--- config.mk ---
export PLATFORM = asap7
export DESIGN_NAME = spike_window_decoder
export DESIGN_NICKNAME = d
export VERILOG_FILES = /design/src/rtl/spike_window_decoder.sv
export SDC_FILE = /design/constraint.sdc
export NUM_CORES = 1
export LEC_CHECK = 0
export BUFFER_PORTS_ARGS = -buffer_cell BUFx4_ASAP7_75t_R
export CORE_MARGIN = 0.5
export CORE_UTILIZATION = 35
export CORNER = TC
export CTS_BUF_LIST = BUFx2_ASAP7_75t_R
export CTS_CLUSTER_DIAMETER = 20
export DETAILED_ROUTE_END_ITERATION = 10
export PLACE_DENSITY = 0.52
export RECOVER_POWER = 50
export REMOVE_ABC_BUFFERS = 1
export SLEW_MARGIN = 15
export SYNTH_ARGS = -nofsm -noshare
export SYNTH_HDL_FRONTEND = slang
export SYNTH_SLANG_ARGS = --single-unit
--- constraint.sdc ---
# times in ps, capacitances in fF
create_clock -name clk -period 540 [get_ports clk]
set_input_delay 108 -clock clk [delete_from_list [all_inputs] [get_ports clk]]
set_output_delay 108 -clock clk [all_outputs]
set_load 1 [all_outputs]
--- src/rtl/spike_window_decoder.sv ---
// Spike-count readout: counts output-neuron spikes and tracks peak membrane
// state over a programmable window, then reports with a one-cycle strobe.
module spike_window_decoder #(
    parameter int unsigned CNT_W = 8,
    parameter int unsigned ST_W  = 8
) (
    input  logic             clk,
    input  logic             rst,
    input  logic             ena,
    input  logic             spike_in,
    input  logic [ST_W-1:0]  state_in,
    input  logic [7:0]       window_len,
    input  logic [CNT_W-1:0] threshold,
    output logic [CNT_W-1:0] count_out,
    output logic [ST_W-1:0]  peak_out,
    output logic             hit,
    output logic             sat,
    output logic             valid,
    output logic             busy
);
    localparam int unsigned REM_W = 9;
    localparam logic [CNT_W-1:0] CNT_MAX = '1;

    typedef enum logic [1:0] {
        IDLE   = 2'd0,
        COUNT  = 2'd1,
        REPORT = 2'd2
    } state_t;

    state_t             state_q, state_d;
    logic [REM_W-1:0]   rem_q, rem_d;
    logic [CNT_W-1:0]   acc_q, acc_d;
    logic [ST_W-1:0]    pk_q, pk_d;
    logic               sat_acc_q, sat_acc_d;
    logic [CNT_W-1:0]   count_q, count_d;
    logic [ST_W-1:0]    peak_q, peak_d;
    logic               hit_q, hit_d;
    logic               sat_q, sat_d;
    logic               valid_q, valid_d;
    logic               busy_q, busy_d;

    logic [CNT_W-1:0]   acc_next;
    logic [ST_W-1:0]    pk_next;
    logic               sat_next;
    logic [REM_W-1:0]   load_rem;

    // Next-state, accumulator and result computation.
    always_comb begin
        state_d   = state_q;
        rem_d     = rem_q;
        acc_d     = acc_q;
        pk_d      = pk_q;
        sat_acc_d = sat_acc_q;
        count_d   = count_q;
        peak_d    = peak_q;
        hit_d     = hit_q;
        sat_d     = sat_q;

        acc_next = (spike_in && (acc_q != CNT_MAX)) ? acc_q + CNT_W'(1) : acc_q;
        sat_next = sat_acc_q | (spike_in & (acc_q == CNT_MAX));
        pk_next  = (state_in > pk_q) ? state_in : pk_q;
        load_rem = (window_len == 8'd0) ? REM_W'(256) : {1'b0, window_len};

        case (state_q)
            IDLE, REPORT: begin
                if (ena) begin
                    rem_d     = load_rem;
                    acc_d     = '0;
                    pk_d      = '0;
                    sat_acc_d = 1'b0;
                    state_d   = COUNT;
                end else begin
                    state_d = IDLE;
                end
            end
            COUNT: begin
                if (!ena) begin
                    state_d = IDLE;
                end else begin
                    acc_d     = acc_next;
                    pk_d      = pk_next;
                    sat_acc_d = sat_next;
                    rem_d     = rem_q - REM_W'(1);
                    // Last sample is folded directly into the published result.
                    if (rem_q == REM_W'(1)) begin
                        count_d = acc_next;
                        peak_d  = pk_next;
                        sat_d   = sat_next;
                        hit_d   = (acc_next >= threshold);
                        state_d = REPORT;
                    end
                end
            end
            default: state_d = IDLE;
        endcase

        valid_d = (state_d == REPORT);
        busy_d  = (state_d == COUNT);
    end

    always_ff @(posedge clk) begin
        if (rst) begin
            state_q   <= IDLE;
            rem_q     <= '0;
            acc_q     <= '0;
            pk_q      <= '0;
            sat_acc_q <= 1'b0;
            count_q   <= '0;
            peak_q    <= '0;
            hit_q     <= 1'b0;
            sat_q     <= 1'b0;
            valid_q   <= 1'b0;
            busy_q    <= 1'b0;
        end else begin
            state_q   <= state_d;
            rem_q     <= rem_d;
            acc_q     <= acc_d;
            pk_q      <= pk_d;
            sat_acc_q <= sat_acc_d;
            count_q   <= count_d;
            peak_q    <= peak_d;
            hit_q     <= hit_d;
            sat_q     <= sat_d;
            valid_q   <= valid_d;
            busy_q    <= busy_d;
        end
    end

    assign count_out = count_q;
    assign peak_out  = peak_q;
    assign hit       = hit_q;
    assign sat       = sat_q;
    assign valid     = valid_q;
    assign busy      = busy_q;
endmodule

* Word-level counts from Yosys, hierarchy flattened
Cells that the tools add are included.
** Word-level totals
- Register bits after elaboration :: 48
- Output and inout bits :: 20
- Logic and storage cells :: 51
** Cells by class
- $add $sub $neg :: 2
- Order comparisons :: 2
- Eq/ne operators :: 9
- Mux-type cells :: 18
- Bitwise operators :: 2
- Reduce and logical (&&, ||, !) cells :: 7
** Operators by type and width (number)
- $mux 8 :: 5
- $pmux 8 s2 :: 2
- $mux 9 :: 3
- $pmux 9 s2 :: 1
- $eq 9x1->1 const B :: 1
- $sub 9x1->9 const B :: 1
- $add 8x1->8 const B :: 1
- $eq 8x8->1 const B :: 1
- $ge 8x8->1 :: 1
- $gt 8x8->1 :: 1
- $logic_not 8->1 :: 1
- $ne 8x8->1 const B :: 1
- $reduce_and 3->1 :: 2
- $eq 2x1->1 const B :: 2
- $eq 2x2->1 const B :: 2
- $mux 2 :: 2
- $ne 2x2->1 const B :: 2
- $pmux 2 s2 :: 1
- $mux 1 :: 3
- $logic_not 2->1 :: 1
- $pmux 1 s2 :: 1
- $reduce_bool 2->1 :: 1
- $reduce_or 2->1 :: 1
- $and 1x1->1 :: 1
- other kinds (2) :: 2

* Depth between registers and ports, before layout
Gate-level depths: netlist of the first run.
- Depth in word-level cells :: 5
- Gate-level depth with buffers :: 8

* Worst setup path after synthesis of the first run
No wires, ideal clock.
- Path type :: input to register
- From :: in state_in[7]
- To :: reg peak_q[1] (netlist: peak_out[1])
- Library setup time :: 20.4 ps
- Arrival :: 306.7 ps
- Data required time :: 519.6 ps
- Slack :: 213.0 ps
- Cell stages on the path :: 7
- Path buffers :: 1
- Path through :: XOR2x2 > OA211x2 > AO21x1 > BUFx6f > OR4x1 > OA211x2 > AOI211x1
** On the way
- Cells in the longest elaborated chain, start to end :: 2
** RTL lines
- from (decl) :: RTL line 11 : input logic [ST_W-1:0] state_in,
- $gt 8x8->1 :: RTL line 61 : pk_next = (state_in > pk_q) ? state_in : pk_q;
- $mux 8 :: RTL line 61
- to (signal assigned) :: RTL line 121 : peak_q <= peak_d;
- to (decl) :: RTL line 36 : logic [ST_W-1:0] peak_q, peak_d;
Every way passes these cells.
A chain may end at the register's enable or synchronous reset.

==> results of run 1 <==
==> cells in the mapped netlist (3+ instances only) <==
library cell,count
NOR2x1_ASAP7_75t_R,18
XOR2x2_ASAP7_75t_R,7
AO32x1_ASAP7_75t_R,5
AOI211x1_ASAP7_75t_R,4
OA211x2_ASAP7_75t_R,19
AND5x1_ASAP7_75t_R,4
AO221x1_ASAP7_75t_R,9
BUFx2_ASAP7_75t_R,17
AO21x1_ASAP7_75t_R,25
OR4x1_ASAP7_75t_R,13
OR3x1_ASAP7_75t_R,6
AND4x1_ASAP7_75t_R,13
OA21x2_ASAP7_75t_R,23
BUFx3_ASAP7_75t_R,3
AND2x2_ASAP7_75t_R,19
INVx1_ASAP7_75t_R,47
NAND2x1_ASAP7_75t_R,11
XNOR2x2_ASAP7_75t_R,5
DFFHQNx1_ASAP7_75t_R,46
OAI22x1_ASAP7_75t_R,3
AOI21x1_ASAP7_75t_R,10
AND3x1_ASAP7_75t_R,12
OAI21x1_ASAP7_75t_R,7
MAJx2_ASAP7_75t_R,4
OR2x2_ASAP7_75t_R,4
==> worst paths after layout <==
path / from / endpoint / slack [ps] / cells past startpoint
setup reg to reg: busy / hit / 178 / 6
setup / recovery: busy / hit / 178 / 6
hold reg to reg: count_out[7] / count_out[7] / 58 / 1
hold / removal: count_out[7] / count_out[7] / 58 / 1
==> logic make-up (layout without fill, tap and decap cells) <==
family,count (synthesis),count (layout)
flops,46,46
xor+xnor,12,12
fa+ha+maj,4,4
compound gates,113,113
buf+inv,71,105
simple gates,112,112
==> metal layers <==
layer	GRT usage [%]	share of wire, %	routed length, um
M7	0	0	0
M6	0	0	0
M5	1.62	2.1	20
M4	1.93	6.7	63
M3	14.8	46	433
M2	19.5	45	426
==> report_power, final <==
| part | leakage [uW] | switching (uW) | total [uW] | internal [uW] |
|---|---|---|---|---|
| clock network | 0.000622 | 36.1 | 48.3 | 12.2 |
| registers | 0.0101 | 3.19 | 106 | 103 |
| logic | 0.0347 | 20.4 | 41.3 | 20.9 |
==> critical path: cells and delay by family, from the launching register on <==
family                 cells  cell delay (ps)
AND/OR/NAND/NOR            3              157
flip-flops                 1               88
buffers and inverters      1               53
AO/OA/AOI/OAI              2               52
==> state kept, by name, indices dropped and copies added (netlist names) <==
signal,flops
rem_q,9
acc_q,8
count_out,8
peak_out,8
pk_q,8
busy,1
hit,1
sat,1
sat_acc_q,1
state_q,1
==> stage by stage <==
stage	hold slack, ps	cell area, um2	std cells	power (uW)
floorplan	55.8	42.3	335	139
global placement	58.3	49.6	466	153
detailed placement	58.9	49.6	466	153
CTS	58.3	50.2	474	198
global route	62.2	50.1	474	203
finish	57.9	50.1	474	196
==> area by class of cell <==
type                       count  area (um2)  area share [%]
tap                           82        2.39            4.77
clock buffer                   5       0.365           0.727
sequential                    46        13.4            26.8
multi-input combinational    241        26.7            53.2
inverter                      48        2.10            4.19
clock inverter                 3       0.248           0.495
timing repair buffer          49        4.93            9.83
==> impl_metrics.csv, run 1 <==
group,metric,value,unit
critical_path,crit_path_end_kind,"flip-flop",
yosys,synth_compound_area_share,29.6,%
yosys,async_reset_ff_share,0,%
cells_and_area,finish.net_count,419,
floorplan,floorplan.initialDensity,35.7,%
yosys,synth.yosys.warnings,1,
timing,final.period_utilization,67.0,%
route,avgViaCountPerCell,7.07,
power_and_ir_drop,cellLeakagePower,0.0455,uW
timing,grt_setup_unrepaired,"false",
timing,postLayoutSetupSlackWorst,178,ps
yosys,synthesis.instances,358,
yosys,synth_comb_area_leader,"compound AO/OA/AOI/OAI gates",
route,detailedRoute.firstIterationViolations,82,
power_and_ir_drop,power-per-cell-area,3910,nW/um2
clock_tree,tritoncts,"built",
floorplan,floorplan.rows,41,
placement,preCtsSetupSlack,159,ps
yosys,syn-mean-instance-area,0.123,um2
global_routing,largest_net_degree_at_the_start_of_global_routing,24,
clock_tree,cts_sinks,46,
yosys,synth_xor_area_share,4.36,%
critical_path,critical_path.max_fanout,18,
yosys,synth.ff_latch_count,46,
clock_tree,cts_made_buffers,5,
clock_tree,cts-hold-fix-buffers,0,
timing,transition_at_the_pin_with_the_smallest_max_transition_slack,161,ps
cells_and_area,share_of_the_core_filled_with_cells_in_the_final_layout,40.5,%
clock_tree,post_cts_resized,0,
cells_and_area,insertedDiodeCount,0,
global_routing,first_pass_grt_wire_length,1.51,mm
yosys,ys_seq_area_share,30.4,%
timing,setup_tns,0,ps
floorplan,dieWidth,12.2,um
yosys,synth.top_cell.area_share,30.4,%
timing,slew_headroom,49.6,%
cells_and_area,fillerInstances,632,
critical_path,critical_path.startpoint_type,"flip-flop",
clock_tree,h-tree-depth,2,
yosys,synthSimpleGateAreaFrac,25.4,%
floorplan,floorplan.io_pins,48,
route,postRouteAntennaNets,0,
global_routing,grt_overflow_total,0,
critical_path,critical_path.cell_chain,"INVx1 -> AND3x1 -> AND2x4 -> OA21x2 -> AND5x1 -> AO22x2",
critical_path,critPathMaxStageDelay,88,ps
critical_path,worst_ep_arrival_time,414,ps
job,total_of_max_cap_violations,0,
yosys,synth_top_cell_by_area,"DFFHQNx1_ASAP7_75t_R",
global_routing,first_global_vias,3099,
yosys,synth.lib_cells_used.distinct,41,
route,detailedRoute.firstPassIterationCount,4,
critical_path,crit_slowest_cell,"DFFHQNx1_ASAP7_75t_R",
clock_tree,clkTransAtPathRegs,48,ps
placement,hpwl_after_detailed_placement,681,um
cells_and_area,drive_gt1_share,37.8,%
floorplan,dieHeight,12.2,um
placement,final_weighted_congestion_in_routability_driven_placement,0.532,
yosys,yosys_most_used_dff,"DFFHQNx1_ASAP7_75t_R",
cells_and_area,syn2layout_area_growth,13.5,%
critical_path,criticalPathCategory,"flip-flop to flip-flop",
floorplan,die_area,150,um2
clock_tree,ctsLongestPathBuffers,2,
min_path,worstHoldPathType,"flip-flop to flip-flop",
clock_tree,clock_tree.root_cell,"BUFx2_ASAP7_75t_R",
route,drcViolationCount,0,
yosys,yosys-top-cells-area,"DFFHQNx1_ASAP7_75t_R 30%, OA21x2_ASAP7_75t_R 5.3%, OA211x2_ASAP7_75t_R 5.0%",
timing,finalHoldViolations,0,
timing,timing_max_transition_violations_final,0,
critical_path,cp_data_required_time,592,ps
timing,final-setup-viol-count,0,
yosys,yosys.area_share.adder,1.19,%
route,route.final.wire_length,943,um
timing,clock-skew-final,6.81,ps
clock_tree,worstSkewPairLatency,60,ps
cells_and_area,leading_cell_types_in_the_layout_fill_and_taps_excluded,"48 x INVx1_ASAP7_75t_R, 46 x DFFHQNx1_ASAP7_75t_R, 46 x BUFx4_ASAP7_75t_R",
outcome,outcome,"finished, final reports clean",
yosys,synth.cell_area,44.2,um2
route,routed_wire_length_per_instance,1.99,um
timing,post-route-min-period,362,ps
global_routing,gr-usage-all-layers,7.78,%
floorplan,core-area,124,um2
placement,numPortBuffers,47,
power_and_ir_drop,irDropWorstVdd,1.75,mV
timing,max_freq,2.76,GHz
cells_and_area,mostFrequentLayoutCell,"INVx1_ASAP7_75t_R",
clock_tree,number_of_setup_buffers_added_after_cts,0,
route,route.vias.total,3353,
No activity file was read; power rests on OpenSTA's default activity.
==> run 2, diff against run 1 <==
PLACE_DENSITY = 0.54   (was 0.52)
clock period = 330 ps   (was 540 ps; I/O delays follow)
==> run 2 against run 1 <==
Against the previous run: non-clock buffer count up 15; wire length down 1.3%; global-route usage increased by 0.16 points; critical endpoint is now pk_q[2]; via count up 2.1%; sequential power increased by 63%; critical path type unchanged; critical path depth did not move; cell area up 2.7%; utilization rose by 1.1 points; total power grew 65%; sequential share of layout area is 0.71 points lower; register-to-register slack worse by 150 ps; first-iteration DRC count increased by 8.5%.
==> impl_metrics.csv, run 2 (synthesis results as in run 1) <==
group,metric,value,unit
timing,max_freq,3.32,GHz
clock_tree,clkTransAtPathRegs,45,ps
placement,hpwl_after_detailed_placement,695,um
critical_path,reg2regPathDepth,6,
timing,clock-skew-final,6.01,ps
clock_tree,worstSkewPairLatency,58,ps
power_and_ir_drop,power_switching,94.7,uW
critical_path,crit_slowest_cell,"DFFHQNx1_ASAP7_75t_R",
cells_and_area,largest_register_by_flop_count,"rem_q",
power_and_ir_drop,power-per-cell-area,6260,nW/um2
clock_tree,cts-hold-fix-buffers,0,
route,detailedRoute.firstIterationViolations,89,
cells_and_area,finish.net_count,434,
clock_tree,h-tree-depth,2,
critical_path,cp_data_required_time,388,ps
cells_and_area,largest_register_ff_count,9,
power_and_ir_drop,p_int,228,uW
route,routed_wire_length_per_instance,1.90,um
job,total_of_max_cap_violations,0,
global_routing,grt_overflow_total,0,
power_and_ir_drop,proportion_of_power_drawn_by_combinational_gates,22.1,%
timing,finalHoldViolations,0,
power_and_ir_drop,power_frac_clock,24.2,%
cells_and_area,syn2layout_area_growth,16.5,%
placement,cell_area_placed,50.9,um2
clock_tree,cts_made_buffers,5,
clock_tree,number_of_setup_buffers_added_after_cts,0,
timing,timing_max_transition_violations_final,0,
timing,transition_at_the_pin_with_the_smallest_max_transition_slack,104,ps
floorplan,floorplan.io_pins,48,
placement,preCtsSetupSlack,10.9,ps
cells_and_area,fillerInstances,664,
power_and_ir_drop,cellLeakagePower,0.0480,uW
floorplan,dieHeight,12.2,um
cells_and_area,final_design_area_no_fill,51.5,um2
cells_and_area,drive_gt1_share,40.3,%
critical_path,criticalPathCategory,"flip-flop to flip-flop",
critical_path,critPathMaxStageDelay,73,ps
clock_tree,tritoncts,"built",
clock_tree,clock_tree.root_cell,"BUFx2_ASAP7_75t_R",
cells_and_area,mostFrequentLayoutCell,"INVx1_ASAP7_75t_R",
cells_and_area,multiInputGateArea,26.7,um2
critical_path,critical_path.max_fanout,8,
route,drcViolationCount,0,
global_routing,gr-usage-all-layers,7.94,%
global_routing,first_pass_grt_wire_length,1.54,mm
placement,final_weighted_congestion_in_routability_driven_placement,0.512,
min_path,timing.hold.worst_path_depth,2,
route,route.final.wire_length,931,um
clock_tree,post_cts_resized,0,
timing,final.period_utilization,91.2,%
timing,setup_tns,0,ps
power_and_ir_drop,irDropWorstVdd,2.15,mV
global_routing,largest_net_degree_at_the_start_of_global_routing,21,
floorplan,floorplan.initialDensity,35.7,%
route,route.vias.total,3423,
power_and_ir_drop,sequentialPowerShare,53.6,%
cells_and_area,leading_cell_types_in_the_layout_fill_and_taps_excluded,"48 x INVx1_ASAP7_75t_R, 47 x BUFx4_ASAP7_75t_R, 46 x DFFHQNx1_ASAP7_75t_R",
outcome,outcome,"finished, final reports clean",
floorplan,core-area,124,um2
critical_path,critical_path.cell_chain,"XOR2x2 -> OA211x2 -> AND4x1 -> NOR3x1 -> BUFx3 -> AO221x1",
cells_and_area,insertedDiodeCount,0,
timing,grt_setup_unrepaired,"false",
global_routing,first_global_vias,3280,
route,avgViaCountPerCell,7.00,
timing,slew_headroom,67.5,%
critical_path,crit_path_end_kind,"flip-flop",
placement,numPortBuffers,47,
floorplan,die_area,150,um2
floorplan,floorplan.rows,41,
clock_tree,cts_sinks,46,
clock_tree,ctsLongestPathBuffers,2,
timing,postLayoutSetupSlackWorst,28.9,ps
critical_path,worst_ep_arrival_time,359,ps
route,postRouteAntennaNets,0,
timing,post-route-min-period,301,ps
min_path,worstHoldPathType,"input pin to flip-flop",
timing,final-setup-viol-count,0,
route,detailedRoute.firstPassIterationCount,4,
cells_and_area,regArea,13.4,um2
critical_path,critical_path.startpoint_type,"flip-flop",
floorplan,dieWidth,12.2,um
cells_and_area,share_of_the_core_filled_with_cells_in_the_final_layout,41.6,%
power_and_ir_drop,netSwitchingFraction,29.4,%
run 2: critical path: cells and delay by family (launching register included):
kind,cells,cell delay [ps]
AND/OR/NAND/NOR,2,95
flip-flops,1,73
AO/OA/AOI/OAI,2,60
XOR/XNOR,1,40
buffers and inverters,1,32
run 2: metal layers:
metal	up-vias	GRT usage [%]	wire, um
M1	1377	-	-
M2	1883	19.1	414
M3	136	16.0	455
M4	27	1.87	45
M5	0	1.56	16
M6	0	0	0
M7	-	0	0
run 2: final timing paths:
check,startpoint,end,slack (ps)
setup / recovery,pk_q[6],pk_q[2],29
setup reg to reg,pk_q[6],pk_q[2],29
hold reg to reg,count_out[7],count_out[7],57
hold / removal,state_in[0],pk_q[0],33
run 2: power groups by stage:
stage	Sequential [uW]	Combinational, uW	Clock, uW
after floorplan	181	46.2	0
after global placement	181	71.6	0
after detailed placement	181	71.7	0
after CTS	173	71.9	79.5
after global routing	173	75.3	85.0
final	173	71.3	78.2
run 2: through the flow:
step / hold WS (ps) / std cells / power, uW
global placement: 58.4 / 481 / 252
detailed placement: 58.9 / 481 / 252
floorplan: 55.8 / 335 / 227
finish: 33.0 / 489 / 322
global route: 30.1 / 489 / 333
CTS: 32.8 / 489 / 324
run 2: layout make-up:
type | count | area share (%)
sequential | 46 | 26.1
multi-input combinational | 241 | 51.9
tap | 82 | 4.65
clock inverter | 1 | 0.142
timing repair buffer | 64 | 12.2
inverter | 48 | 4.08
clock buffer | 7 | 0.992
==> run 3, diff against run 2 <==
ABC_AREA = 1   (was not set)
==> run 3 against run 2 <==
Against the previous run: clock-buffer cell count is 2 lower; highest routed layer unchanged; largest cell class unchanged; cell area is 0.20% higher; sequential cell count stayed put; synthesized cell count is 5.6% higher.
==> impl_metrics.csv, run 3 <==
group,metric,value,unit
critical_path,criticalPathCategory,"flip-flop to flip-flop",
timing,transition_at_the_pin_with_the_smallest_max_transition_slack,152,ps
power_and_ir_drop,power_switching,96.6,uW
clock_tree,ctsLongestPathBuffers,2,
timing,whs,30.5,ps
route,drcViolationCount,0,
critical_path,crit_slowest_cell,"DFFHQNx1_ASAP7_75t_R",
critical_path,critical_path.startpoint_type,"flip-flop",
cells_and_area,mostFrequentLayoutCell,"INVx1_ASAP7_75t_R",
route,route.final.wire_length,836,um
cells_and_area,insertedDiodeCount,0,
yosys,syn-mean-instance-area,0.116,um2
power_and_ir_drop,proportion_of_power_drawn_by_combinational_gates,21.1,%
global_routing,grt_overflow_total,0,
critical_path,setup.worst_path.end,"hit",
timing,final.period_utilization,94.1,%
cells_and_area,largest_register_by_flop_count,"rem_q",
floorplan,core-area,123,um2
yosys,synth_top_cell_by_area,"DFFHQNx1_ASAP7_75t_R",
timing,clock-skew-final,5.43,ps
clock_tree,post_cts_resized,0,
critical_path,reg2regPathDepth,11,
placement,preCtsSetupSlack,12.2,ps
timing,post-route-min-period,311,ps
critical_path,timing.rr.start,"acc_q[2]",
yosys,synth.yosys.warnings,1,
critical_path,rrSetupSlack,19,ps
yosys,synthesis.instances,378,
clock_tree,worstSkewPairLatency,59,ps
floorplan,die_area,149,um2
floorplan,floorplan.initialDensity,35.7,%
critical_path,r2r_end,"hit",
route,route.vias.total,3150,
power_and_ir_drop,p_int,218,uW
critical_path,cp_data_required_time,377,ps
power_and_ir_drop,cellLeakagePower,0.0464,uW
cells_and_area,syn2layout_area_growth,17.2,%
placement,numPortBuffers,47,
timing,slew_headroom,52.5,%
yosys,synth.top_cell.area_share,30.5,%
clock_tree,tritoncts,"built",
timing,grt_setup_unrepaired,"false",
yosys,synth.cell_area,44.0,um2
critical_path,crit_path_end_kind,"flip-flop",
clock_tree,number_of_setup_buffers_added_after_cts,0,
critical_path,critPathMaxStageDelay,76,ps
outcome,outcome,"finished, final reports clean",
clock_tree,h-tree-depth,2,
placement,final_weighted_congestion_in_routability_driven_placement,0.489,
route,postRouteAntennaNets,0,
global_routing,first_pass_grt_wire_length,1.42,mm
power_and_ir_drop,sequentialPowerShare,55.1,%
cells_and_area,leading_cell_types_in_the_layout_fill_and_taps_excluded,"66 x INVx1_ASAP7_75t_R, 47 x BUFx4_ASAP7_75t_R, 46 x DFFHQNx1_ASAP7_75t_R",
power_and_ir_drop,power_frac_clock,23.7,%
critical_path,critical_path.max_fanout,5,
timing,finalHoldViolations,0,
yosys,top_cells_by_count_synth,"66 x INVx1_ASAP7_75t_R, 46 x DFFHQNx1_ASAP7_75t_R, 38 x NOR2x1_ASAP7_75t_R",
yosys,async_reset_ff_share,0,%
clock_tree,clkTransAtPathRegs,45,ps
cells_and_area,fillerInstances,695,
critical_path,critPathLaunch,"acc_q[2]",
timing,max_freq,3.22,GHz
power_and_ir_drop,power-per-cell-area,6100,nW/um2
timing,final-setup-viol-count,0,
route,avgViaCountPerCell,6.15,
cells_and_area,largest_register_ff_count,9,
yosys,yosys-top-cells-area,"DFFHQNx1_ASAP7_75t_R 30%, AOI21x1_ASAP7_75t_R 9.8%, NOR2x1_ASAP7_75t_R 7.6%",
cells_and_area,finish.net_count,457,
placement,hpwl_after_detailed_placement,627,um
yosys,synth_most_common_cell,"INVx1_ASAP7_75t_R",
clock_tree,cts_made_buffers,5,
power_and_ir_drop,irDropWorstVdd,2.72,mV
critical_path,library_cell_appearing_most_often_on_the_critical_path,"NOR2x1_ASAP7_75t_R",
timing,postLayoutSetupSlackWorst,19.3,ps
clock_tree,clock_tree.root_cell,"BUFx2_ASAP7_75t_R",
critical_path,worst_ep_arrival_time,358,ps
min_path,worstHoldPathType,"input pin to flip-flop",
floorplan,floorplan.rows,41,
timing,timing_max_transition_violations_final,0,
job,total_of_max_cap_violations,0,
route,detailedRoute.firstPassIterationCount,2,
yosys,synth.lib_cells_used.distinct,31,
clock_tree,cts-hold-fix-buffers,0,
floorplan,dieHeight,12.2,um
route,detailedRoute.firstIterationViolations,26,
power_and_ir_drop,netSwitchingFraction,30.7,%
route,routed_wire_length_per_instance,1.63,um
yosys,synth.ff_latch_count,46,
clock_tree,cts_sinks,46,
global_routing,gr-usage-all-layers,7.46,%
global_routing,largest_net_degree_at_the_start_of_global_routing,24,
floorplan,dieWidth,12.2,um
global_routing,first_global_vias,3114,
cells_and_area,drive_gt1_share,32.1,%
floorplan,floorplan.io_pins,48,
yosys,yosys_most_used_dff,"DFFHQNx1_ASAP7_75t_R",
yosys,ys_seq_area_share,30.5,%
critical_path,critical_path.cell_chain,"NOR2x2 -> NAND2x2 -> NOR2x1 -> INVx1 -> NOR2x2 -> AOI21x1 -> XOR2x1 -> OAI21x1 -> NOR2x1 -> NOR2x1 -> AOI21x1",
-- run 3: kinds of logic after synthesis --
group | after synthesis | synth area share, %
flops | 46 | 30.5
xor+xnor | 12 | 4.41
buf+inv | 79 | 8.68
compound gates | 128 | 32.2
simple gates | 111 | 23.6
fa+ha+maj | 2 | 0.596
-- run 3: area by class of cell --
class / instances / area (um2) / share of cell area [%]
Inverter: 67 / 2.95 / 5.71
Clock inverter: 3 / 0.175 / 0.339
Tap cell: 82 / 2.39 / 4.64
Clock buffer: 5 / 0.365 / 0.707
Multi-Input combinational cell: 253 / 26.8 / 51.9
Sequential cell: 46 / 13.4 / 26.0
Timing Repair Buffer: 56 / 5.51 / 10.7
-- run 3: worst min path at each step --
stage | depth (start not counted) | startpoint | slack [ps] | to
after floorplan | 1 | rst | 61 | pk_q[0]
after global placement | 2 | count_out[2] | 66 | count_out[2]
after detailed placement | 2 | count_out[7] | 67 | count_out[7]
after CTS | 3 | window_len[7] | 28 | rem_q[7]
final | 3 | window_len[7] | 30 | rem_q[7]
after global routing | 3 | window_len[7] | 25 | rem_q[7]
-- run 3: critical path, delay by kind of cell (launching register included) --
family | cells | cell delay [ps]
flops | 1 | 76
xor+xnor | 1 | 31
buf+inv | 1 | 19
simple gates | 6 | 109
compound gates | 3 | 62
-- run 3: power by group through the flow --
stage / registers, uW / clock network, uW / logic [uW]
after floorplan: 180 / 0 / 45.8
after global placement: 181 / 0 / 67.0
after detailed placement: 181 / 0 / 67.2
after CTS: 174 / 78.0 / 67.4
after global routing: 174 / 83.0 / 70.2
final: 173 / 74.7 / 66.4
-- run 3: layer usage --
layer,vias to the layer above,global-route usage (%),wire (um)
M1,1336,-,-
M2,1676,17.2,368
M3,105,14.8,400
M4,33,2.62,46
M5,0,1.74,20
M6,0,0,0
M7,-,0,0
-- run 3: through the flow --
stage	TNS (ps)	std cells	power (uW)	instance area, um2	utilization (%)
floorplan	-416	366	226	43.1	-
global placement	0	504	248	51.1	41.5
detailed placement	0	504	248	51.1	41.5
CTS	0	512	319	51.6	41.9
global route	0	512	327	51.6	41.9
finish	0	512	315	51.6	41.9
